The PDK used here is IHP SG13G2 with a modified .lib file: the timing, capacitance and power values were changed, while the .lef, .gds and wire RC files are unchanged. All results below are for the modified .lib, and differ from what the original PDK gives.

[config.mk]
export PLATFORM = ihp-sg13g2
export DESIGN_NAME = mix_muldiv
export DESIGN_NICKNAME = d
export VERILOG_FILES = /design/src/rtl/mix_muldiv.sv
export SDC_FILE = /design/constraint.sdc
export NUM_CORES = 1
export LEC_CHECK = 0
export ABC_AREA = 1
export BUFFER_PORTS_ARGS = -buffer_cell sg13g2_buf_2
export CAP_MARGIN = 20
export CORE_ASPECT_RATIO = 1.1
export CORE_MARGIN = 25
export CORE_UTILIZATION = 60
export CTS_CLUSTER_DIAMETER = 120
export DETAILED_ROUTE_END_ITERATION = 10
export LIB_FILES = /design/modified/sg13g2_stdcell_typ_1p20V_25C.lib
export PLACE_DENSITY = 0.82
export SETUP_SLACK_MARGIN = 0.2
export SLEW_MARGIN = 20
export SYNTH_ARGS = -nofsm -noshare
export SYNTH_HDL_FRONTEND = slang
export SYNTH_SLANG_ARGS = --single-unit
[constraint.sdc]
create_clock -name clk -period 3.2 [get_ports clk]
set_input_delay 0 -clock clk [delete_from_list [all_inputs] [get_ports clk]]
set_output_delay 0 -clock clk [all_outputs]
set_load 0.01 [all_outputs]
[src/rtl/mix_muldiv.sv]
// Sign-magnitude MIX multiply/divide: shift-add MUL (STEP_BITS bits/cycle), restoring DIV (1 bit/cycle).
// Latency start->done: W/STEP_BITS+1 cycles for MUL, W+1 for DIV; results held until the next done.
// No backpressure: start is only sampled in IDLE, so requests while busy or in the done cycle are dropped.
module mix_muldiv #(
    parameter int BYTE_BITS = 6,
    parameter int BYTES     = 5,
    parameter int STEP_BITS = 2
) (
    input  logic                       clk,
    input  logic                       reset,
    input  logic                       start,
    input  logic                       op,
    input  logic [BYTE_BITS*BYTES:0]   a_in,
    input  logic [BYTE_BITS*BYTES:0]   x_in,
    input  logic [BYTE_BITS*BYTES:0]   v_in,
    output logic                       busy,
    output logic                       done,
    output logic [BYTE_BITS*BYTES:0]   a_out,
    output logic [BYTE_BITS*BYTES:0]   x_out,
    output logic                       overflow
);
    localparam int W     = BYTE_BITS * BYTES;
    localparam int N_MUL = W / STEP_BITS;
    localparam int CW    = $clog2(W + 1);
    localparam int AW    = W + STEP_BITS;

    if ((W % STEP_BITS) != 0) begin : g_bad_step
        $error("mix_muldiv: word width must be a multiple of STEP_BITS");
    end

    typedef enum logic [1:0] {IDLE, MUL, DIV, FIN} state_t;

    state_t         state;
    logic [CW-1:0]  cnt;
    logic [W:0]     a_cap;
    logic [W:0]     x_cap;
    logic           sv;
    logic [W-1:0]   vmag;
    logic [W-1:0]   hi;
    logic [W-1:0]   lo;
    logic           ovf_r;

    logic [AW-1:0]  mul_sum;
    logic [W-1:0]   mul_hi_nx;
    logic [W-1:0]   mul_lo_nx;
    logic [W:0]     div_trial;
    logic           div_ge;
    logic [W-1:0]   div_hi_nx;
    logic [W-1:0]   div_lo_nx;
    logic           ovf_now;
    logic           ovf_fin;
    logic           last;

    // hi/lo form one 2W-bit shift register shared by both ops:
    // MUL keeps partial product in hi and remaining multiplier in lo,
    // DIV keeps the partial remainder in hi and dividend/quotient bits in lo.
    always_comb begin
        mul_sum   = AW'(hi) + AW'(vmag) * AW'(lo[STEP_BITS-1:0]);
        mul_hi_nx = mul_sum[AW-1:STEP_BITS];
        mul_lo_nx = W'({mul_sum[STEP_BITS-1:0], lo} >> STEP_BITS);
        div_trial = {hi, lo[W-1]};
        div_ge    = div_trial >= {1'b0, vmag};
        div_hi_nx = div_ge ? W'(div_trial - {1'b0, vmag}) : div_trial[W-1:0];
        div_lo_nx = W'({lo, div_ge});
        ovf_now   = (vmag == '0) || (hi >= vmag);
        ovf_fin   = (cnt == CW'(W)) ? ovf_now : ovf_r;
        last      = (cnt == CW'(1));
    end

    always_ff @(posedge clk or negedge reset) begin
        if (!reset) begin
            state    <= IDLE;
            cnt      <= '0;
            a_cap    <= '0;
            x_cap    <= '0;
            sv       <= 1'b0;
            vmag     <= '0;
            hi       <= '0;
            lo       <= '0;
            ovf_r    <= 1'b0;
            busy     <= 1'b0;
            done     <= 1'b0;
            a_out    <= '0;
            x_out    <= '0;
            overflow <= 1'b0;
        end else begin
            case (state)
                IDLE: begin
                    if (start) begin
                        a_cap <= a_in;
                        x_cap <= x_in;
                        sv    <= v_in[W];
                        vmag  <= v_in[W-1:0];
                        busy  <= 1'b1;
                        if (op) begin
                            state <= DIV;
                            cnt   <= CW'(W);
                            hi    <= a_in[W-1:0];
                            lo    <= x_in[W-1:0];
                        end else begin
                            state <= MUL;
                            cnt   <= CW'(N_MUL);
                            hi    <= '0;
                            lo    <= a_in[W-1:0];
                        end
                    end
                end
                MUL: begin
                    hi  <= mul_hi_nx;
                    lo  <= mul_lo_nx;
                    cnt <= cnt - 1'b1;
                    if (last) begin
                        state    <= FIN;
                        busy     <= 1'b0;
                        done     <= 1'b1;
                        a_out    <= {a_cap[W] ^ sv, mul_hi_nx};
                        x_out    <= {a_cap[W] ^ sv, mul_lo_nx};
                        overflow <= 1'b0;
                    end
                end
                DIV: begin
                    hi  <= div_hi_nx;
                    lo  <= div_lo_nx;
                    cnt <= cnt - 1'b1;
                    if (cnt == CW'(W)) begin
                        ovf_r <= ovf_now;
                    end
                    if (last) begin
                        state <= FIN;
                        busy  <= 1'b0;
                        done  <= 1'b1;
                        // Overflowed divides still run the full latency, then return the operands untouched.
                        if (ovf_fin) begin
                            a_out    <= a_cap;
                            x_out    <= x_cap;
                            overflow <= 1'b1;
                        end else begin
                            a_out    <= {a_cap[W] ^ sv, div_lo_nx};
                            x_out    <= {a_cap[W], div_hi_nx};
                            overflow <= 1'b0;
                        end
                    end
                end
                FIN: begin
                    done  <= 1'b0;
                    state <= IDLE;
                end
                default: state <= IDLE;
            endcase
        end
    end
endmodule

[ihp-sg13g2_excerpts/config.mk]
# From ihp-sg13g2/config.mk (excerpt)
# The design's config.mk overrides what is set with ?=.
export DONT_USE_CELLS += \
sg13g2_lgcp_1 \
sg13g2_sighold \
sg13g2_slgcp_1 \
sg13g2_dfrbp_2
export IO_PLACER_V ?= Metal2
export IO_PLACER_H ?= Metal3
export MIN_ROUTING_LAYER    ?= Metal2
export MAX_ROUTING_LAYER    ?= Metal5
[ihp-sg13g2_excerpts/tech.lef]
# From ihp-sg13g2/lef/sg13g2_tech.lef (excerpt)
LAYER Metal1
  TYPE ROUTING ;
  DIRECTION HORIZONTAL ;
  PITCH 0.42 ;
  WIDTH 0.16 ;
END Metal1
LAYER Metal2
  TYPE ROUTING ;
  DIRECTION VERTICAL ;
  PITCH 0.48 ;
  WIDTH 0.20 ;
END Metal2
LAYER Metal3
  TYPE ROUTING ;
  DIRECTION HORIZONTAL ;
  PITCH 0.42 ;
  WIDTH 0.20 ;
END Metal3
LAYER Metal4
  TYPE ROUTING ;
  DIRECTION VERTICAL ;
  PITCH 0.48 ;
  WIDTH 0.20 ;
END Metal4
LAYER Metal5
  TYPE ROUTING ;
  DIRECTION HORIZONTAL ;
  PITCH 0.42 ;
  WIDTH 0.20 ;
END Metal5
# From ihp-sg13g2/lef/sg13g2_stdcell.lef (excerpt)
SITE CoreSite
  CLASS CORE ;
  SIZE 0.48 BY 3.78 ;
END CoreSite
[ihp-sg13g2_excerpts/setRC.tcl]
# From ihp-sg13g2/setRC.tcl (excerpt)
# Resistance in kohm and capacitance in pF, per um of wire. Final timing uses extracted values instead.
set_layer_rc -layer Metal2 -resistance 2.53519E-03 -capacitance 1.69121E-04
set_layer_rc -layer Metal3 -resistance 1.54329E-03 -capacitance 1.82832E-04
set_layer_rc -layer Metal4 -resistance 6.31424E-04 -capacitance 1.66454E-04
set_layer_rc -layer Metal5 -resistance 6.84051E-04 -capacitance 8.57431E-05
set_wire_rc -signal -resistance 2.07259E-03 -capacitance 1.73072E-04
set_wire_rc -clock -resistance 2.48603E-03 -capacitance 1.44812E-04
[ihp-sg13g2_excerpts/modified/cells.lib]
/* Modified .lib (not the original IHP SG13G2 values) */
/* An excerpt, not the whole library; the values are the modified ones that the flow read. Cells:
   for some kinds of gate, the type with the most instances after synthesis of the first run. Some
   cells of the worst setup path after synthesis of the first run are included. Some of that path's
   arcs have their delay table, with only the index points near the path's slews and loads. Where
   several tables fit an arc's edges, the slowest sets its delay; tables that set no delay on this
   path are left out. The other tables are samples, cut to their first index points. Everything else
   is left out. */
/* /design/modified/sg13g2_stdcell_typ_1p20V_25C.lib (modified) */
library (sg13g2_stdcell_typ_1p20V_25C) {
  delay_model : table_lookup;
  capacitive_load_unit (1,pf);
  leakage_power_unit : "1pW";
  time_unit : "1ns";
  voltage_unit : "1V";
  nom_voltage : 1.2;
  power_lut_template (POWER_7x7ds1) {
    variable_1 : input_transition_time;
    variable_2 : total_output_net_capacitance;
  }
  lu_table_template (TIMING_DELAY_7x7ds1) {
    variable_1 : input_net_transition;
    variable_2 : total_output_net_capacitance;
  }
  power_lut_template (passive_POWER_7x1ds1) {
    variable_1 : input_transition_time;
  }
  cell (sg13g2_a21oi_1) {
    area : 9.072;
    cell_leakage_power : 117.911;
    pin (Y) {
      direction : "output";
      function : "!((A1*A2)+B1)";
      internal_power () {
        related_pin : "B1";
        rise_power (POWER_7x7ds1) {
          index_1 ("0.0186, 0.0966, 0.174");
          index_2 ("0.001, 0.0234");
          values ( \
            "0.00125672, 0.00150747", \
            "0.00122341, 0.00136801", \
            "0.00130971, 0.00132511" \
          );
        }
      }
    }
    pin (A1) {
      direction : "input";
      capacitance : 0.0030742;
    }
    pin (A2) {
      direction : "input";
      capacitance : 0.00311048;
    }
    pin (B1) {
      direction : "input";
      capacitance : 0.00293586;
    }
  }
  cell (sg13g2_a22oi_1) {
    area : 10.8486;
    pin (Y) {
      direction : "output";
      function : "!((A1*A2)+(B1*B2))";
      timing () {
        related_pin : "B2";
        timing_sense : negative_unate;
        timing_type : combinational;
        when : "(A1 * !A2)";
        cell_rise (TIMING_DELAY_7x7ds1) {
          index_1 ("0.0186, 0.0966");
          index_2 ("0.001, 0.0234");
          values ( \
            "0.0259047, 0.0960848", \
            "0.0406607, 0.114826" \
          );
        }
      }
    }
    pin (A1) {
      direction : "input";
      capacitance : 0.00316568;
    }
    pin (A2) {
      direction : "input";
      capacitance : 0.0031576;
    }
    pin (B1) {
      direction : "input";
      capacitance : 0.00309863;
    }
    pin (B2) {
      direction : "input";
      capacitance : 0.0030757;
    }
  }
  cell (sg13g2_and2_1) {
    area : 9.072;
    cell_leakage_power : 143.114;
    pin (X) {
      direction : "output";
      function : "(A*B)";
      timing () {
        related_pin : "A";
        timing_sense : positive_unate;
        timing_type : combinational;
        cell_rise (TIMING_DELAY_7x7ds1) {
          index_1 ("0.0186, 0.0966");
          index_2 ("0.001, 0.0234");
          values ( \
            "0.0550269, 0.112118", \
            "0.0817444, 0.139643" \
          );
        }
      }
    }
    pin (A) {
      direction : "input";
      capacitance : 0.00259341;
    }
    pin (B) {
      direction : "input";
      capacitance : 0.00258684;
    }
  }
  cell (sg13g2_buf_1) {
    area : 7.2576;
    cell_leakage_power : 176.507;
    pin (X) {
      direction : "output";
      function : "A";
    }
    pin (A) {
      direction : "input";
      capacitance : 0.0024671;
    }
  }
  cell (sg13g2_buf_16) {
    area : 45.36;
    pin (X) {
      direction : "output";
      function : "A";
      timing () {
        related_pin : "A";
        timing_sense : positive_unate;
        timing_type : combinational;
        cell_rise (TIMING_DELAY_7x7ds1) {
          index_1 ("0.0186, 0.0966");
          index_2 ("0.001, 0.3744");
          values ( \
            "0.0425369, 0.0987559", \
            "0.0711436, 0.12827" \
          );
        }
      }
    }
    pin (A) {
      direction : "input";
      capacitance : 0.0185844;
    }
  }
  cell (sg13g2_dfrbpq_1) {
    area : 48.9888;
    cell_leakage_power : 439.044;
    pin (Q) {
      direction : "output";
      function : "IQ";
      timing () {
        related_pin : "CLK";
        timing_sense : non_unate;
        timing_type : rising_edge;
        cell_rise (TIMING_DELAY_7x7ds1) {
          index_1 ("0.0186, 0.0966, 0.174");
          index_2 ("0.001, 0.0234, 0.039");
          values ( \
            "0.148496, 0.210478, 0.251628", \
            "0.184189, 0.246717, 0.287977", \
            "0.208574, 0.270987, 0.312237" \
          );
        }
      }
    }
    pin (CLK) {
      direction : "input";
      capacitance : 0.00373907;
      internal_power () {
        rise_power (passive_POWER_7x1ds1) {
          index_1 ("0.0186, 0.0966, 0.174");
          values ( \
            "0.00662808, 0.0063963, 0.00641214" \
          );
        }
      }
    }
    pin (D) {
      direction : "input";
      capacitance : 0.00191649;
    }
    pin (RESET_B) {
      direction : "input";
      capacitance : 0.00686699;
    }
    ff (IQ,IQN) {
      clear : "RESET_B'";
      clocked_on : "CLK";
      next_state : "D";
    }
  }
  cell (sg13g2_inv_1) {
    area : 5.4432;
    cell_leakage_power : 81.9042;
    pin (Y) {
      direction : "output";
      function : "!(A)";
    }
    pin (A) {
      direction : "input";
      capacitance : 0.00324022;
    }
  }
  cell (sg13g2_inv_16) {
    area : 34.4736;
    pin (Y) {
      direction : "output";
      function : "!(A)";
      timing () {
        related_pin : "A";
        timing_sense : negative_unate;
        timing_type : combinational;
        cell_fall (TIMING_DELAY_7x7ds1) {
          index_1 ("0.0186, 0.0966");
          index_2 ("0.001, 0.3744");
          values ( \
            "0.0172104, 0.069012", \
            "0.0315183, 0.110267" \
          );
        }
      }
    }
    pin (A) {
      direction : "input";
      capacitance : 0.0492009;
    }
  }
  cell (sg13g2_mux2_1) {
    area : 18.144;
    cell_leakage_power : 221.705;
    pin (X) {
      direction : "output";
      function : "(!S*A0)+(S*A1)";
      timing () {
        related_pin : "A0";
        timing_sense : positive_unate;
        timing_type : combinational;
        cell_rise (TIMING_DELAY_7x7ds1) {
          index_1 ("0.0186, 0.0966, 0.174");
          index_2 ("0.001, 0.0234");
          values ( \
            "0.0653205, 0.123709", \
            "0.0946831, 0.153347", \
            "0.114664, 0.174066" \
          );
        }
      }
    }
    pin (A0) {
      direction : "input";
      capacitance : 0.00244688;
    }
    pin (A1) {
      direction : "input";
      capacitance : 0.00253846;
    }
    pin (S) {
      direction : "input";
      capacitance : 0.00444427;
    }
  }
  cell (sg13g2_nand2_1) {
    area : 7.2576;
    cell_leakage_power : 76.3709;
    pin (Y) {
      direction : "output";
      function : "!(A*B)";
      internal_power () {
        related_pin : "B";
        rise_power (POWER_7x7ds1) {
          index_1 ("0.0186, 0.0966");
          index_2 ("0.001, 0.0234");
          values ( \
            "0.000997438, 0.00107288", \
            "0.000919433, 0.00100327" \
          );
        }
      }
    }
    pin (A) {
      direction : "input";
      capacitance : 0.00285707;
    }
    pin (B) {
      direction : "input";
      capacitance : 0.00294834;
    }
  }
  cell (sg13g2_nand2_2) {
    area : 10.8864;
    pin (Y) {
      direction : "output";
      function : "!(A*B)";
      timing () {
        related_pin : "A";
        timing_sense : negative_unate;
        timing_type : combinational;
        cell_rise (TIMING_DELAY_7x7ds1) {
          index_1 ("0.0186, 0.0966");
          index_2 ("0.001, 0.0468, 0.078");
          values ( \
            "0.0124713, 0.0528828, 0.0793403", \
            "0.0237729, 0.0789047, 0.10628" \
          );
        }
      }
    }
    pin (A) {
      direction : "input";
      capacitance : 0.0055357;
    }
    pin (B) {
      direction : "input";
      capacitance : 0.005656;
    }
  }
  cell (sg13g2_nor2_1) {
    area : 7.2576;
    cell_leakage_power : 72.1434;
    pin (Y) {
      direction : "output";
      function : "!(A+B)";
      timing () {
        related_pin : "A";
        timing_sense : negative_unate;
        timing_type : combinational;
        cell_rise (TIMING_DELAY_7x7ds1) {
          index_1 ("0.0186, 0.0966, 0.174");
          index_2 ("0.001, 0.0234, 0.039");
          values ( \
            "0.0255882, 0.105479, 0.160245", \
            "0.0400225, 0.124464, 0.179414", \
            "0.0478655, 0.14103, 0.19668" \
          );
        }
      }
    }
    pin (A) {
      direction : "input";
      capacitance : 0.00346638;
    }
    pin (B) {
      direction : "input";
      capacitance : 0.00332773;
    }
  }
  cell (sg13g2_o21ai_1) {
    area : 9.072;
    cell_leakage_power : 162.099;
    pin (Y) {
      direction : "output";
      function : "!((A1+A2)*B1)";
      timing () {
        related_pin : "A1";
        timing_sense : negative_unate;
        timing_type : combinational;
        cell_rise (TIMING_DELAY_7x7ds1) {
          index_1 ("0.0186, 0.0966");
          index_2 ("0.001, 0.0234, 0.039");
          values ( \
            "0.0581521, 0.194555, 0.287956", \
            "0.082953, 0.222748, 0.316395" \
          );
        }
      }
    }
    pin (A1) {
      direction : "input";
      capacitance : 0.0043493;
    }
    pin (A2) {
      direction : "input";
      capacitance : 0.00430937;
    }
    pin (B1) {
      direction : "input";
      capacitance : 0.00414042;
    }
  }
  cell (sg13g2_or2_1) {
    area : 9.072;
    cell_leakage_power : 210.258;
    pin (X) {
      direction : "output";
      function : "(A+B)";
      timing () {
        related_pin : "A";
        timing_sense : positive_unate;
        timing_type : combinational;
        cell_rise (TIMING_DELAY_7x7ds1) {
          index_1 ("0.0186, 0.0966");
          index_2 ("0.001, 0.0234");
          values ( \
            "0.0343837, 0.074628", \
            "0.0570535, 0.0976171" \
          );
        }
      }
    }
    pin (A) {
      direction : "input";
      capacitance : 0.00241938;
    }
    pin (B) {
      direction : "input";
      capacitance : 0.00225118;
    }
  }
  cell (sg13g2_xnor2_1) {
    area : 14.5152;
    cell_leakage_power : 222.034;
    pin (Y) {
      direction : "output";
      function : "!(A^B)";
      timing () {
        related_pin : "A";
        timing_sense : non_unate;
        timing_type : combinational;
        cell_rise (TIMING_DELAY_7x7ds1) {
          index_1 ("0.0186, 0.0966, 0.174");
          index_2 ("0.001, 0.0234");
          values ( \
            "0.0359014, 0.123034", \
            "0.0540789, 0.144265", \
            "0.0653712, 0.162602" \
          );
        }
      }
    }
    pin (A) {
      direction : "input";
      capacitance : 0.0069148;
    }
    pin (B) {
      direction : "input";
      capacitance : 0.00625862;
    }
  }
}
(results with the modified .lib)
# Yosys cells after proc, flatten, opt, wreduce, memory -nomap -nowiden
# Index checks and enable logic that the tools add are counted.
dict set report classes {
  n_addsub 3
  multipliers 1
  magnitude_cmp 2
  n_eq_ne 9
  mux 31
  bitwise_logic 1
  reduce_logical 15
}
# operator count
set ops {}
lappend ops {{31-bit 2-to-1 mux} 6}
lappend ops {{30-bit case mux with 3 select lines} 2}
lappend ops {{30-bit 2-to-1 mux} 5}
lappend ops {{31-bit case mux with 2 select lines} 2}
lappend ops {{30-bit by 32-bit adder with 32-bit output} 1}
lappend ops {{30-bit by 2-bit multiplier with 32-bit output} 1}
lappend ops {{31-bit by 30-bit >= comparator with 1-bit output} 1}
lappend ops {{30-bit >= comparator} 1}
lappend ops {{30-bit logical NOT} 1}
lappend ops {{30-bit subtractor} 1}
lappend ops {{5-bit 2-to-1 mux} 2}
lappend ops {{5-bit case mux with 2 select lines} 1}
lappend ops {{2-bit AND reduction} 5}
lappend ops {{1-bit 2-to-1 mux} 6}
lappend ops {{2-bit 2-to-1 mux} 3}
lappend ops {{2-bit != test (second input constant)} 3}
lappend ops {{1-bit case mux with 2 select lines} 3}
lappend ops {{2-bit case mux with 3 select lines} 1}
lappend ops {{3-bit AND reduction} 2}
lappend ops {{2-bit nonzero test} 3}
lappend ops {{5-bit by 1-bit == test with 1-bit output (second input constant)} 1}
lappend ops {{5-bit == test (second input constant)} 1}
lappend ops {{5-bit by 1-bit subtractor with 5-bit output (second input constant)} 1}
lappend ops {{2-bit == test (second input constant)} 2}
lappend ops {{7 further kinds} 7}
dict set report totals {
  ff_bits 226
  inputBits 97
  output_inout_bits 65
  wordCells 76
}

# Longest topological paths before layout
# Gate-level depths: netlist of the first run.
dict set report depth {
  ltp_word 6
  depth_mapped 42
  depth_no_buf 41
}

# Least setup slack after synthesis of the first run
# OpenSTA, ideal clock, no wires.
dict set report synth_path {
  path_type {register to register}
  from {register vmag[1]}
  to {register x_out[8]}
  setup_ns 0.113
  arrival_ns 1.691
  required_ns 3.087
  setup_slack_ns 1.396
  path_stages_with_launch 38
  path_buffers 3
  synth_period_minus_slack_ns 1.804
  cell_sequence {dfrbpq_1 buf_8 xnor2_1 a21oi_2 nand2_2 nand3_1 nand2_2 nand3_1 nand2_2 nand3_1 nand2_2 nand3_1 nand2_2 nand3_1 nand2_2 nand3_1 nand2_2 nand3_1 (+2 left out) nand2_2 nand3_1 nand2_2 nand3_1 nand2_2 nand3_1 nand2_2 nand3_1 a21oi_2 nand4_1 nand2_2 buf_16 inv_16 buf_16 nand2_2 nand2_2 a21o_1 a22oi_1}
}
dict set report synth_via {
  elab_chain_cells 6
  word_cells_on_any_way 10
  cone_classes {1 x add/sub; 2 x order compare; 5 x mux; 2 x reduce/logical}
}
# element line_no
set synth_lines {}
lappend synth_lines {{start, declared} 38} ;# logic [W-1:0] vmag;
lappend synth_lines {{start signal, assigned} 93} ;# vmag <= v_in[W-1:0];
lappend synth_lines {{30-bit >= comparator / 30-bit logical NOT (equally long branches)} 65} ;# ovf_now = (vmag == '0) || (hi >= vmag);
lappend synth_lines {{1-bit logical OR} 65}
lappend synth_lines {{1-bit 2-to-1 mux} -}
lappend synth_lines {{31-bit 2-to-1 mux (*)} 133} ;# if (ovf_fin) begin
lappend synth_lines {{31-bit 2-to-1 mux (*)} 128} ;# if (last) begin
lappend synth_lines {{31-bit case mux with 2 select lines (*)} 87} ;# case (state)
lappend synth_lines {{end signal, assigned} 117} ;# x_out <= {a_cap[W] ^ sv, mul_lo_nx};
lappend synth_lines {{end signal, assigned} 135} ;# x_out <= x_cap;
lappend synth_lines {{end signal, assigned} 139} ;# x_out <= {a_cap[W], div_hi_nx};
lappend synth_lines {{end, declared} 19} ;# output logic [BYTE_BITS*BYTES:0] x_out,
# Every way passes the cells marked *; elsewhere a longest branch is shown, timed or not. The select of a mux whose other input is x is not followed.
# A chain may end at the register's enable or synchronous reset.

# Worst setup path in the final report of the first run
dict set report layout_path {
  from {register hi[0]}
  to {register x_out[11]}
}
dict set report layout_via {
  elab_chain_cells 6
  word_cells_on_any_way 9
  cone_classes {1 x add/sub; 2 x order compare; 5 x mux; 1 x reduce/logical}
}
# element line_no
set layout_lines {}
lappend layout_lines {{start, declared} 39} ;# logic [W-1:0] hi;
lappend layout_lines {{start signal, assigned} 98} ;# hi <= a_in[W-1:0];
lappend layout_lines {{start signal, assigned} 109} ;# hi <= mul_hi_nx;
lappend layout_lines {{start signal, assigned} 122} ;# hi <= div_hi_nx;
lappend layout_lines {{30-bit >= comparator} 65}
lappend layout_lines {{1-bit logical OR} 65}
lappend layout_lines {{1-bit 2-to-1 mux} -}
lappend layout_lines {{31-bit 2-to-1 mux (*)} 133}
lappend layout_lines {{31-bit 2-to-1 mux (*)} 128}
lappend layout_lines {{31-bit case mux with 2 select lines (*)} 87}
# Marks and branches as above.

# Use of the excerpt's cells after synthesis of the first run
# cell count total_area_um2
set synth_cell_usage {}
lappend synth_cell_usage {nand2_1 357 2591.0}
lappend synth_cell_usage {a21oi_1 249 2258.9}
lappend synth_cell_usage {dfrbpq_1 226 11071.5}
lappend synth_cell_usage {nor2_1 216 1567.6}
lappend synth_cell_usage {inv_1 216 1175.7}
lappend synth_cell_usage {a22oi_1 148 1605.6}
lappend synth_cell_usage {buf_1 139 1008.8}
lappend synth_cell_usage {o21ai_1 88 798.3}
lappend synth_cell_usage {nand2_2 67 729.4}
lappend synth_cell_usage {xnor2_1 59 856.4}
lappend synth_cell_usage {mux2_1 47 852.8}
lappend synth_cell_usage {and2_1 30 272.2}
lappend synth_cell_usage {buf_16 3 136.1}
lappend synth_cell_usage {inv_16 1 34.5}
lappend synth_cell_usage {or2_1 1 9.1}
lappend synth_cell_usage {{types not in the excerpt (18)} 252 2886.7}
lappend synth_cell_usage {{all cells} 2099 27854.5}

# Cell delays on the worst setup path before layout of the first run
# OpenSTA, ideal clock, no wires.
dict set report synth_launch {
  path_type {register to register}
  launch_clk_at_ns 0.0000
}
# cell pins edge_in_out input_transition_ns output_load_pF cell_delay_ns t_out_ns
set synth_path_arcs {}
lappend synth_path_arcs {dfrbpq_1 CLK->Q rise->rise 0.0000 0.0095 0.1634 0.1634}
lappend synth_path_arcs {buf_8 A->X rise->rise 0.0473 0.0254 0.0603 0.2238}
lappend synth_path_arcs {xnor2_1 A->Y rise->rise 0.0208 0.0122 0.0799 0.3036}
lappend synth_path_arcs {a21oi_2 A1->Y rise->fall 0.0887 0.0117 0.0459 0.3496}
lappend synth_path_arcs {nand2_2 A->Y fall->rise 0.0338 0.0058 0.0192 0.3688}
lappend synth_path_arcs {nand3_1 A->Y rise->fall 0.0175 0.0054 0.0431 0.4118}
lappend synth_path_arcs {nand2_2 A->Y fall->rise 0.0432 0.0059 0.0209 0.4327}
lappend synth_path_arcs {nand3_1 A->Y rise->fall 0.0167 0.0083 0.0536 0.4863}
lappend synth_path_arcs {nand2_2 A->Y fall->rise 0.0580 0.0059 0.0233 0.5096}
lappend synth_path_arcs {nand3_1 A->Y rise->fall 0.0183 0.0083 0.0539 0.5635}
lappend synth_path_arcs {nand2_2 A->Y fall->rise 0.0581 0.0059 0.0234 0.5869}
lappend synth_path_arcs {nand3_1 A->Y rise->fall 0.0183 0.0083 0.0539 0.6408}
lappend synth_path_arcs {{(+14 left out)} - - - - - -}
lappend synth_path_arcs {nand2_2 A->Y fall->rise 0.0567 0.0059 0.0231 1.2027}
lappend synth_path_arcs {nand3_1 A->Y rise->fall 0.0181 0.0089 0.0559 1.2586}
lappend synth_path_arcs {a21oi_2 A1->Y fall->rise 0.0593 0.0120 0.0473 1.3059}
lappend synth_path_arcs {nand4_1 A->Y rise->fall 0.0405 0.0083 0.0754 1.3813}
lappend synth_path_arcs {nand2_2 A->Y fall->rise 0.0794 0.0189 0.0415 1.4228}
lappend synth_path_arcs {buf_16 A->X rise->rise 0.0355 0.0814 0.0609 1.4838}
lappend synth_path_arcs {inv_16 A->Y rise->fall 0.0264 0.0591 0.0271 1.5108}
lappend synth_path_arcs {buf_16 A->X fall->fall 0.0183 0.0544 0.0551 1.5660}
lappend synth_path_arcs {nand2_2 A->Y fall->rise 0.0198 0.0059 0.0170 1.5829}
lappend synth_path_arcs {nand2_2 B->Y rise->fall 0.0224 0.0058 0.0276 1.6105}
lappend synth_path_arcs {a21o_1 A1->X fall->fall 0.0209 0.0030 0.0523 1.6628}
lappend synth_path_arcs {a22oi_1 B2->Y fall->rise 0.0148 0.0019 0.0280 1.6908}
dict set report synth_path_end {
  arrival_ns 1.6908
  required_ns 3.0869
  setup_slack_ns 1.3961
}

(results with the modified .lib)
==> results of run 1 <==
[worst max-delay path, delay by kind of cell, from the launching register on]
kind | cells | cell delay, ps
AO/OA/AOI/OAI | 4 | 180
buffers and inverters | 4 | 450
flip-flops | 1 | 210
AND/OR/NAND/NOR | 29 | 1440
[repair_timing]
item	in CTS	in global routing
endpoints found under the setup margin	0	0
hold buffers	94	0
gates resized for setup	0	0
endpoints found under the hold margin	143	0
[final cells by class]
class	count	area (µm²)	share of cell area, %
sequential	226	11100	34.2
clock inverter	1	18.1	0.0560
inverter	219	1230	3.79
clock buffer	41	1660	5.13
timing repair buffer	435	4310	13.3
multi-input combinational	1495	14100	43.6
[layout by cell type, fill, tap and decap left out, drive strengths merged, types with 6 or more instances in the layout]
cell type and instances:
nor4 6, nor2b 26, buf 382, dfrbpq 226, and2 30, xor2 9
a21oi 253, nand2 424, a221oi 41, inv 220, a21o 38, a22oi 148
nor2 217, nand3 58, xnor2 59, mux2 47, dlygate4sd3 94, nand2b 44
o21ai 88
[kinds of logic after synthesis]
| logic type | Yosys count | synth area share (%) |
|---|---|---|
| AO/OA/AOI/OAI | 568 | 20.8 |
| XOR/XNOR | 68 | 3.54 |
| buffers and inverters | 378 | 9.57 |
| flip-flops | 226 | 39.7 |
| multiplexers | 47 | 3.06 |
| AND/OR/NAND/NOR | 812 | 23.3 |
[state kept, by name, summed over array words and instances (netlist names)]
signal / flops
a_cap: 31
a_out: 31
busy: 1
cnt: 5
done: 1
hi: 30
lo: 30
overflow: 1
ovf_r: 1
state: 2
sv: 1
vmag: 30
x_cap: 31
x_out: 31
[worst max-delay path by stage]
stage	slack, ps	cells after the start	to
after detailed placement	910	37	x_out[11]$_DFFE_PN0P_
after CTS	880	37	x_out[11]$_DFFE_PN0P_
after floorplan	1400	37	x_out[8]$_DFFE_PN0P_
final	840	37	x_out[11]$_DFFE_PN0P_
after global routing	700	37	x_out[11]$_DFFE_PN0P_
after global placement	970	22	a_out[26]$_DFFE_PN0P_
[metrics by stage]
step / instances / util (%)
final: 2417 / 70.9
after global routing: 2417 / 70.9
after CTS: 2417 / 70.9
after detailed placement: 2281 / 63.9
after global placement: 2281 / 63.9
after floorplan: 2099 / -
[metal layers]
metal | vias to the layer above | wire length (µm) | share of wire [%]
Metal1 | 7770 | - | -
Metal2 | 7655 | 34700 | 48
Metal3 | 1033 | 30800 | 42
Metal4 | 20 | 7350 | 10
Metal5 | - | 115 | 0.16
==> impl_metrics.csv, run 1 <==
group,metric,value,unit
detailed_routing,ant_nets,0,
floorplanning,io-pin-count,162,
worst_setup_path,r2r_start,"hi[0]$_DFFE_PN0P_",
detailed_routing,vias,16500,
cells_and_area,design_area,0.0324,mm²
sta,rsz0062_at_grt,"false",
worst_setup_path,worstSetupStartpoint,"hi[0]$_DFFE_PN0P_",
cells_and_area,n_fill_cell,2115,
yosys,yosys-top-cells-count,"357 x nand2_1, 249 x a21oi_1, 226 x dfrbpq_1",
global_route,grt_util_metal3,20.0,%
worst_setup_path,crit_path_start_kind,"register",
detailed_routing,viasPerCell,6.82,
yosys,synthTopCellsByArea,"dfrbpq_1 40%, nand2_1 9.3%, a21oi_1 8.1%",
hold_path,min_path_type,"in2async",
detailed_routing,drtIter0Drc,1564,
global_route,grt_pass1_wl,111000,µm
clocking,cts_max_level,3,
floorplanning,die_h,276,µm
sta,fmax,424,MHz
clocking,cts_setup_buffers,0,
cells_and_area,areaGrowthSynthToFinish,16.3,%
yosys,synth_seq_cells,226,
clocking,cts-buffers-inserted,38,
global_route,metal4_usage,1.27,%
sta,fin_skew,7.43,ps
sta,min_period_over_period,73.6,%
sta,drv_fanout,0,
yosys,syn_avg_cell_area,13.3,µm²
placement,place_area,0.0292,mm²
detailed_routing,route.detailed.drc,0,
sta,finalSetupViolations,0,
cells_and_area,layout.nets,2512,
worst_setup_path,arrival,2460,ps
yosys,syn_nets,2196,
placement,dpl.hpwl,56200,µm
sta,final_hold_viol_count,0,
floorplanning,std_cell_rows,59,
yosys,synth_area,0.0279,mm²
sta,max_slew_margin,83.6,%
floorplanning,taps,0,
yosys,seq_area_frac_synth,39.7,%
status,status,"finished clean",
clocking,cts.clk_slew.worst_paths,20,ps
sta,setup_tns,0,ps
yosys,synth.distinct_cells,33,
cells_and_area,diodes,0,
worst_setup_path,crit_required,3310,ps
worst_setup_path,reg2reg_slack,840,ps
yosys,yosysTopAreaCellShare,39.7,%
worst_setup_path,critPathKind,"reg2reg",
global_route,grt_max_degree,9,
worst_setup_path,cpPeakStageDelay,210,ps
flow_run,cap_violations,0,
yosys,synth.most_common_cell,"nand2_1",
clocking,cts_tree,"built",
placement,place_congestion,0.536,
sta,fin_crit,2360,ps
placement,port_buffers,161,
worst_setup_path,r2r-end,"x_out[11]$_DFFE_PN0P_",
sta,finalMaxSlewViolations,0,
detailed_routing,drt-wirelength-per-cell,30.2,µm
worst_setup_path,critPathMaxFanout,8,
worst_setup_path,critical_path.endpoint_type,"register",
floorplanning,core-area,0.0457,mm²
worst_setup_path,crit_slowest_cell,"dfrbpq_1",
floorplanning,start_util,60.9,%
global_route,gr-total-overflow,0,
global_route,grt.total_usage,13.4,%
floorplanning,die-area,0.0705,mm²
yosys,synth_top_area_cell,"dfrbpq_1",
global_route,busiest_layer,"Metal2",
worst_setup_path,reg2reg_depth,37,
cells_and_area,drive_gt1_share,11.6,%
yosys,synth_warnings,1,
sta,worst_slack,844,ps
yosys,ys.flop_type,"dfrbpq_1",
global_route,antenna_found_initial,0,
clocking,cts_root_buf,"buf_8",
placement,dpl_worst_slack,911,ps
detailed_routing,drt-pass1-iter-count,5,
detailed_routing,drt-total-wl,72900,µm
sta,hold_slack,36.3,ps
worst_setup_path,crit_path_frequent_cell,"nand2_2",
global_route,grt_pass1_vias,15600,
sta,tightestPinTransition,412,ps
clocking,clk_latency,220,ps
yosys,syn_inst,2099,
floorplanning,dieWidth,255,µm
global_route,grtUsagemetal2,33.8,%
clocking,cts_buffer_depth,3,
clocking,cts.sinks,226,
Power of run 1 is not shown: default switching activity piles up to over one toggle a cycle in this logic, so the estimate is an artifact.
==> run 2: changes to the inputs <==
- CORE_UTILIZATION: 60 -> 55
- PLACE_DENSITY: 0.82 -> 0.79
- clock period: 3.2 -> 1.99 ns (I/O delays scaled with it)
(results with the modified .lib)
==> run 2 against run 1 <==
  * The run now ends with setup timing unresolved
  * Utilization increased by 0.89 points
  * Count of clock-buffer cells in the layout unchanged
  * First-iteration DRC count increased by 13%
  * Final cell count increased by 14%
  * Sequential share of layout area decreased by 3.4 points
  * Highest routed layer unchanged
==> impl_metrics.csv, run 2 (synthesis results as in run 1) <==
group,metric,value,unit
status,status,"finished, violations left",
status,violations,"setup timing",
clocking,clk_latency,230,ps
sta,drv_fanout,0,
worst_setup_path,crit_path_start_kind,"register",
detailed_routing,drtIter0Drc,1760,
cells_and_area,areaGrowthSynthToFinish,29.3,%
cells_and_area,diodes,0,
floorplanning,std_cell_rows,62,
global_route,grt_pass1_wl,122000,µm
floorplanning,die_h,286,µm
placement,port_buffers,161,
detailed_routing,drt-pass1-iter-count,7,
worst_setup_path,worstSetupEndpoint,"x_out[1]$_DFFE_PN0P_",
detailed_routing,drt-wirelength-per-cell,30.7,µm
clocking,cts-buffers-inserted,38,
sta,finalSetupViolations,71,
sta,final_hold_viol_count,0,
floorplanning,start_util,55.5,%
detailed_routing,vias,18700,
detailed_routing,drt-total-wl,84500,µm
sta,worst_slack,-436,ps
detailed_routing,route.detailed.drc,0,
sta,fmax,412,MHz
detailed_routing,viasPerCell,6.82,
worst_setup_path,critPathKind,"reg2reg",
worst_setup_path,critical_path.endpoint_type,"register",
global_route,metal4_usage,2.36,%
global_route,grt_pass1_vias,17200,
worst_setup_path,crit_path_frequent_cell,"buf_1",
floorplanning,taps,0,
sta,finalMaxSlewViolations,0,
detailed_routing,ant_nets,0,
global_route,antenna_found_initial,0,
worst_setup_path,arrival,2530,ps
sta,fin_skew,13.0,ps
worst_setup_path,reg2reg_slack,-440,ps
cells_and_area,design_area,0.0360,mm²
clocking,cts.clk_slew.worst_paths,20,ps
placement,place_area,0.0298,mm²
floorplanning,die-area,0.0757,mm²
worst_setup_path,crit_slowest_cell,"dfrbpq_2",
floorplanning,io-pin-count,162,
global_route,busiest_layer,"Metal2",
floorplanning,dieWidth,265,µm
flow_run,cap_violations,0,
worst_setup_path,critPathMaxFanout,3,
sta,max_slew_margin,83.1,%
sta,fin_crit,2430,ps
sta,min_period_over_period,122,%
global_route,grtUsagemetal2,34.6,%
clocking,cts_max_level,3,
worst_setup_path,reg2reg_depth,39,
hold_path,min_path_type,"in2reg",
placement,place_congestion,0.534,
placement,dpl.hpwl,57400,µm
global_route,grt_max_degree,9,
sta,hold_slack,37.5,ps
global_route,gr-total-overflow,0,
cells_and_area,final_common_cell,"buf_1",
worst_setup_path,crit_required,2100,ps
clocking,cts.sinks,226,
worst_setup_path,r2r-end,"x_out[1]$_DFFE_PN0P_",
hold_path,min_from,"op",
worst_setup_path,r2r_start,"hi[0]$_DFFE_PN0P_",
floorplanning,core-area,0.0502,mm²
sta,rsz0062_at_grt,"true",
worst_setup_path,worstSetupStartpoint,"hi[0]$_DFFE_PN0P_",
cells_and_area,mostFrequentLayoutCells,"425 x buf_1, 309 x nand2_1, 222 x a21oi_1",
global_route,grt.total_usage,13.8,%
clocking,cts_tree,"built",
global_route,grt_util_metal3,20.0,%
clocking,cts_root_buf,"buf_8",
clocking,cts_buffer_depth,3,
cells_and_area,drive_gt1_share,16.6,%
sta,tightestPinTransition,424,ps
worst_setup_path,cpPeakStageDelay,190,ps
cells_and_area,layout.nets,2845,
-- run 2: changes by cell type in the layout (fill, tap and decap cells not counted), moves of 27 or more --
| cell | previous run | this run |
|---|---|---|
| nand2_1 | 357 | 309 |
| a21oi_1 | 249 | 222 |
| buf_2 | 163 | 210 |
| buf_1 | 178 | 425 |
| a21oi_2 | 4 | 31 |
| nand2_2 | 67 | 115 |
-- run 2: worst min path at each step --
stage / to / slack, ps / cells after the start
floorplan: a_cap[10]$_DFFE_PN0P_ / 80 / 2
global placement: vmag[25]$_DFFE_PN0P_ / 130 / 3
detailed placement: vmag[24]$_DFFE_PN0P_ / 130 / 3
CTS: lo[1]$_DFFE_PN0P_ / 30 / 5
global route: lo[1]$_DFFE_PN0P_ / 20 / 5
finish: lo[1]$_DFFE_PN0P_ / 40 / 5
-- run 2: final cells by class --
class,instances,area [µm²]
clock buffer,41,1660
clock inverter,1,18.1
inverter,219,1230
multi-input combinational,1495,14500
timing repair buffer,768,7560
fill,2153,14200
sequential,226,11100
-- run 2: repair_timing --
item | in CTS | in global routing
resized for setup | 100 | 106
hold buffers | 95 | 0
setup buffers | 210 | 49
pin swaps | 45 | 34
endpoints found under the setup margin | 76 | 91
endpoints found under the hold margin | 141 | 0
-- run 2: metal layers --
metal	wire length [µm]	part of all wire, %	up-vias
Metal1	-	-	8445
Metal2	38200	45	8639
Metal3	33900	40	1619
Metal4	12200	14	40
Metal5	253	0.30	-
-- run 2: worst max-delay path: cells and delay by family, from the launching register on --
kind            cells  cell delay, ps
flops               1             190
buf+inv            33            1800
xor+xnor            2             140
compound gates      3             150
simple gates        1              40
-- run 2: stage by stage --
stage	utilization [%]	TNS, ps	std cells	setup slack [ps]
3_3_place_gp	59.4	0	2354	10.1
6_report	71.8	-18770	2750	-436
5_1_grt	71.8	-31370	2750	-518
3_5_place_dp	59.4	-4200	2354	-116
2_1_floorplan	-	0	2099	186
4_1_cts	70.1	-20.3	2701	-20.3
Power of run 2 is left out for the same reason.
==> run 3: changes to the inputs <==
- CELL_PAD_IN_SITES_DETAIL_PLACEMENT: not set -> 0
- CELL_PAD_IN_SITES_GLOBAL_PLACEMENT: not set -> 1
- CORE_MARGIN: 25 -> not set
- CORE_UTILIZATION: 55 -> 42
- PLACE_DENSITY: 0.79 -> not set
- PLACE_DENSITY_LB_ADDON: not set -> 0.1
(results with the modified .lib)
==> run 3 against run 2 <==
  * The flow still finishes with violations (setup timing)
  * Clock skew is 4.3 ps lower
  * Final area rose by 0.29%
  * First-iteration DRC count shrank 45%
  * Maximum frequency rose by 13%
  * Sequential share of layout area shrank 0.083 points
  * Hold slack better by 78 ps
  * Critical endpoint is now x_out[13]$_DFFE_PN0P_
  * Register-to-register slack better by 280 ps
  * Final cell count is 1.7% higher
==> impl_metrics.csv, run 3 (synthesis results as in run 1) <==
group,metric,value,unit
hold_path,hold_depth,6,
global_route,gr-total-overflow,0,
cells_and_area,multi_input_comb_area,0.0145,mm²
sta,fin_crit,2150,ps
clocking,cts_tree,"built",
cells_and_area,ff_latch_area,0.0111,mm²
clocking,clk_latency,230,ps
worst_setup_path,crit_slowest_cell,"dfrbpq_1",
detailed_routing,vias,16900,
detailed_routing,drt-wirelength-per-cell,28.8,µm
detailed_routing,viasPerCell,6.05,
worst_setup_path,critical_path.endpoint_type,"register",
detailed_routing,drt-total-wl,80600,µm
cells_and_area,layout.nets,2891,
worst_setup_path,crit_required,2100,ps
detailed_routing,drt-pass1-iter-count,5,
cells_and_area,drive_gt1_share,16.6,%
placement,place_area,0.0304,mm²
cells_and_area,areaGrowthSynthToFinish,29.7,%
status,violations,"setup timing",
worst_setup_path,crit_path_frequent_cell,"buf_1",
global_route,grt_pass1_vias,17000,
floorplanning,core-area,0.0658,mm²
global_route,antenna_found_initial,0,
hold_path,min_path_type,"in2reg",
hold_path,hold_end,"lo[1]$_DFFE_PN0P_",
placement,place_congestion,0.496,
sta,max_slew_margin,82.6,%
floorplanning,die-area,0.0856,mm²
worst_setup_path,critPathMaxFanout,5,
global_route,busiest_layer,"Metal2",
clocking,cts.sinks,226,
clocking,cts_root_buf,"buf_8",
worst_setup_path,crit_path_start_kind,"register",
global_route,metal4_usage,1.33,%
sta,tightestPinTransition,436,ps
sta,rsz0062_at_grt,"true",
floorplanning,dieWidth,281,µm
sta,finalMaxSlewViolations,0,
placement,dpl_worst_slack,-31.4,ps
sta,worst_slack,-156,ps
floorplanning,std_cell_rows,71,
cells_and_area,diodes,0,
hold_path,min_from,"op",
sta,finalSetupViolations,38,
worst_setup_path,reg2reg_slack,-160,ps
cells_and_area,final_common_cell,"buf_1",
worst_setup_path,r2r-end,"x_out[13]$_DFFE_PN0P_",
sta,drv_fanout,0,
floorplanning,start_util,42.3,%
global_route,grt_pass1_wl,120000,µm
worst_setup_path,reg2reg_depth,36,
clocking,cts.clk_slew.worst_paths,20,ps
sta,fin_skew,8.66,ps
global_route,grt_max_degree,9,
worst_setup_path,cpPeakStageDelay,230,ps
flow_run,cap_violations,0,
sta,final_hold_viol_count,0,
detailed_routing,route.detailed.drc,0,
worst_setup_path,critPathKind,"reg2reg",
detailed_routing,drtIter0Drc,976,
sta,fmax,466,MHz
placement,port_buffers,161,
cells_and_area,design_area,0.0361,mm²
worst_setup_path,arrival,2260,ps
global_route,grt.total_usage,12.1,%
status,status,"finished, violations left",
detailed_routing,ant_nets,0,
worst_setup_path,r2r_start,"hi[3]$_DFFE_PN0P_",
clocking,cts_buffer_depth,3,
clocking,cts-buffers-inserted,38,
cells_and_area,fin_util,54.9,%
clocking,cts_max_level,3,
sta,min_period_over_period,108,%
floorplanning,io-pin-count,162,
cells_and_area,mostFrequentLayoutCells,"469 x buf_1, 312 x nand2_1, 228 x buf_2",
floorplanning,taps,0,
placement,dpl.hpwl,61800,µm
worst_setup_path,worstSetupStartpoint,"hi[3]$_DFFE_PN0P_",
cells_and_area,n_fill_cell,3872,
global_route,grt_util_metal3,19.1,%
floorplanning,die_h,305,µm
sta,hold_slack,115,ps
global_route,grtUsagemetal2,28.9,%
run 3: per-stage QoR:
stage                     TNS (ps)  instances
after floorplan                  0       2099
after global placement       -9.73       2421
after detailed placement      -369       2421
after CTS                        0       2779
after global routing        -12350       2796
final                        -1900       2796
run 3: how the worst max path moves through the flow:
stage	end	slack, ps	cells after the start
after floorplan	x_out[8]$_DFFE_PN0P_	190	37
after global placement	hi[28]$_DFFE_PN0P_	-5	40
after detailed placement	x_out[0]$_DFFE_PN0P_	-30	36
after CTS	hi[29]$_DFFE_PN0P_	40	36
after global routing	x_out[13]$_DFFE_PN0P_	-290	39
final	x_out[13]$_DFFE_PN0P_	-160	36
run 3: repair_timing:
item	in CTS	in global routing
setup endpoints to repair	77	91
setup buffers	221	17
hold endpoints to repair	154	0
hold buffers	95	0
gates resized for setup	76	95
pin swaps	28	21
run 3: area by class of cell:
| class | count | share of cell area, % |
|---|---|---|
| multi-input combinational | 1495 | 40.1 |
| sequential | 226 | 30.7 |
| timing repair buffer | 814 | 21.1 |
| clock buffer | 41 | 4.61 |
| inverter | 219 | 3.42 |
| clock inverter | 1 | 0.0502 |
run 3: critical path, delay by kind of cell, from the launching register on:
family	cells	cell delay, ps
buffers and inverters	21	1160
AND/OR/NAND/NOR	12	570
flip-flops	1	230
AO/OA/AOI/OAI	3	110
run 3: routing by layer:
metal	vias to the layer above	wire (µm)
Metal5	-	85
Metal4	18	4950
Metal1	8548	-
Metal2	7805	40900
Metal3	550	34700
Power of run 3 is left out for the same reason.
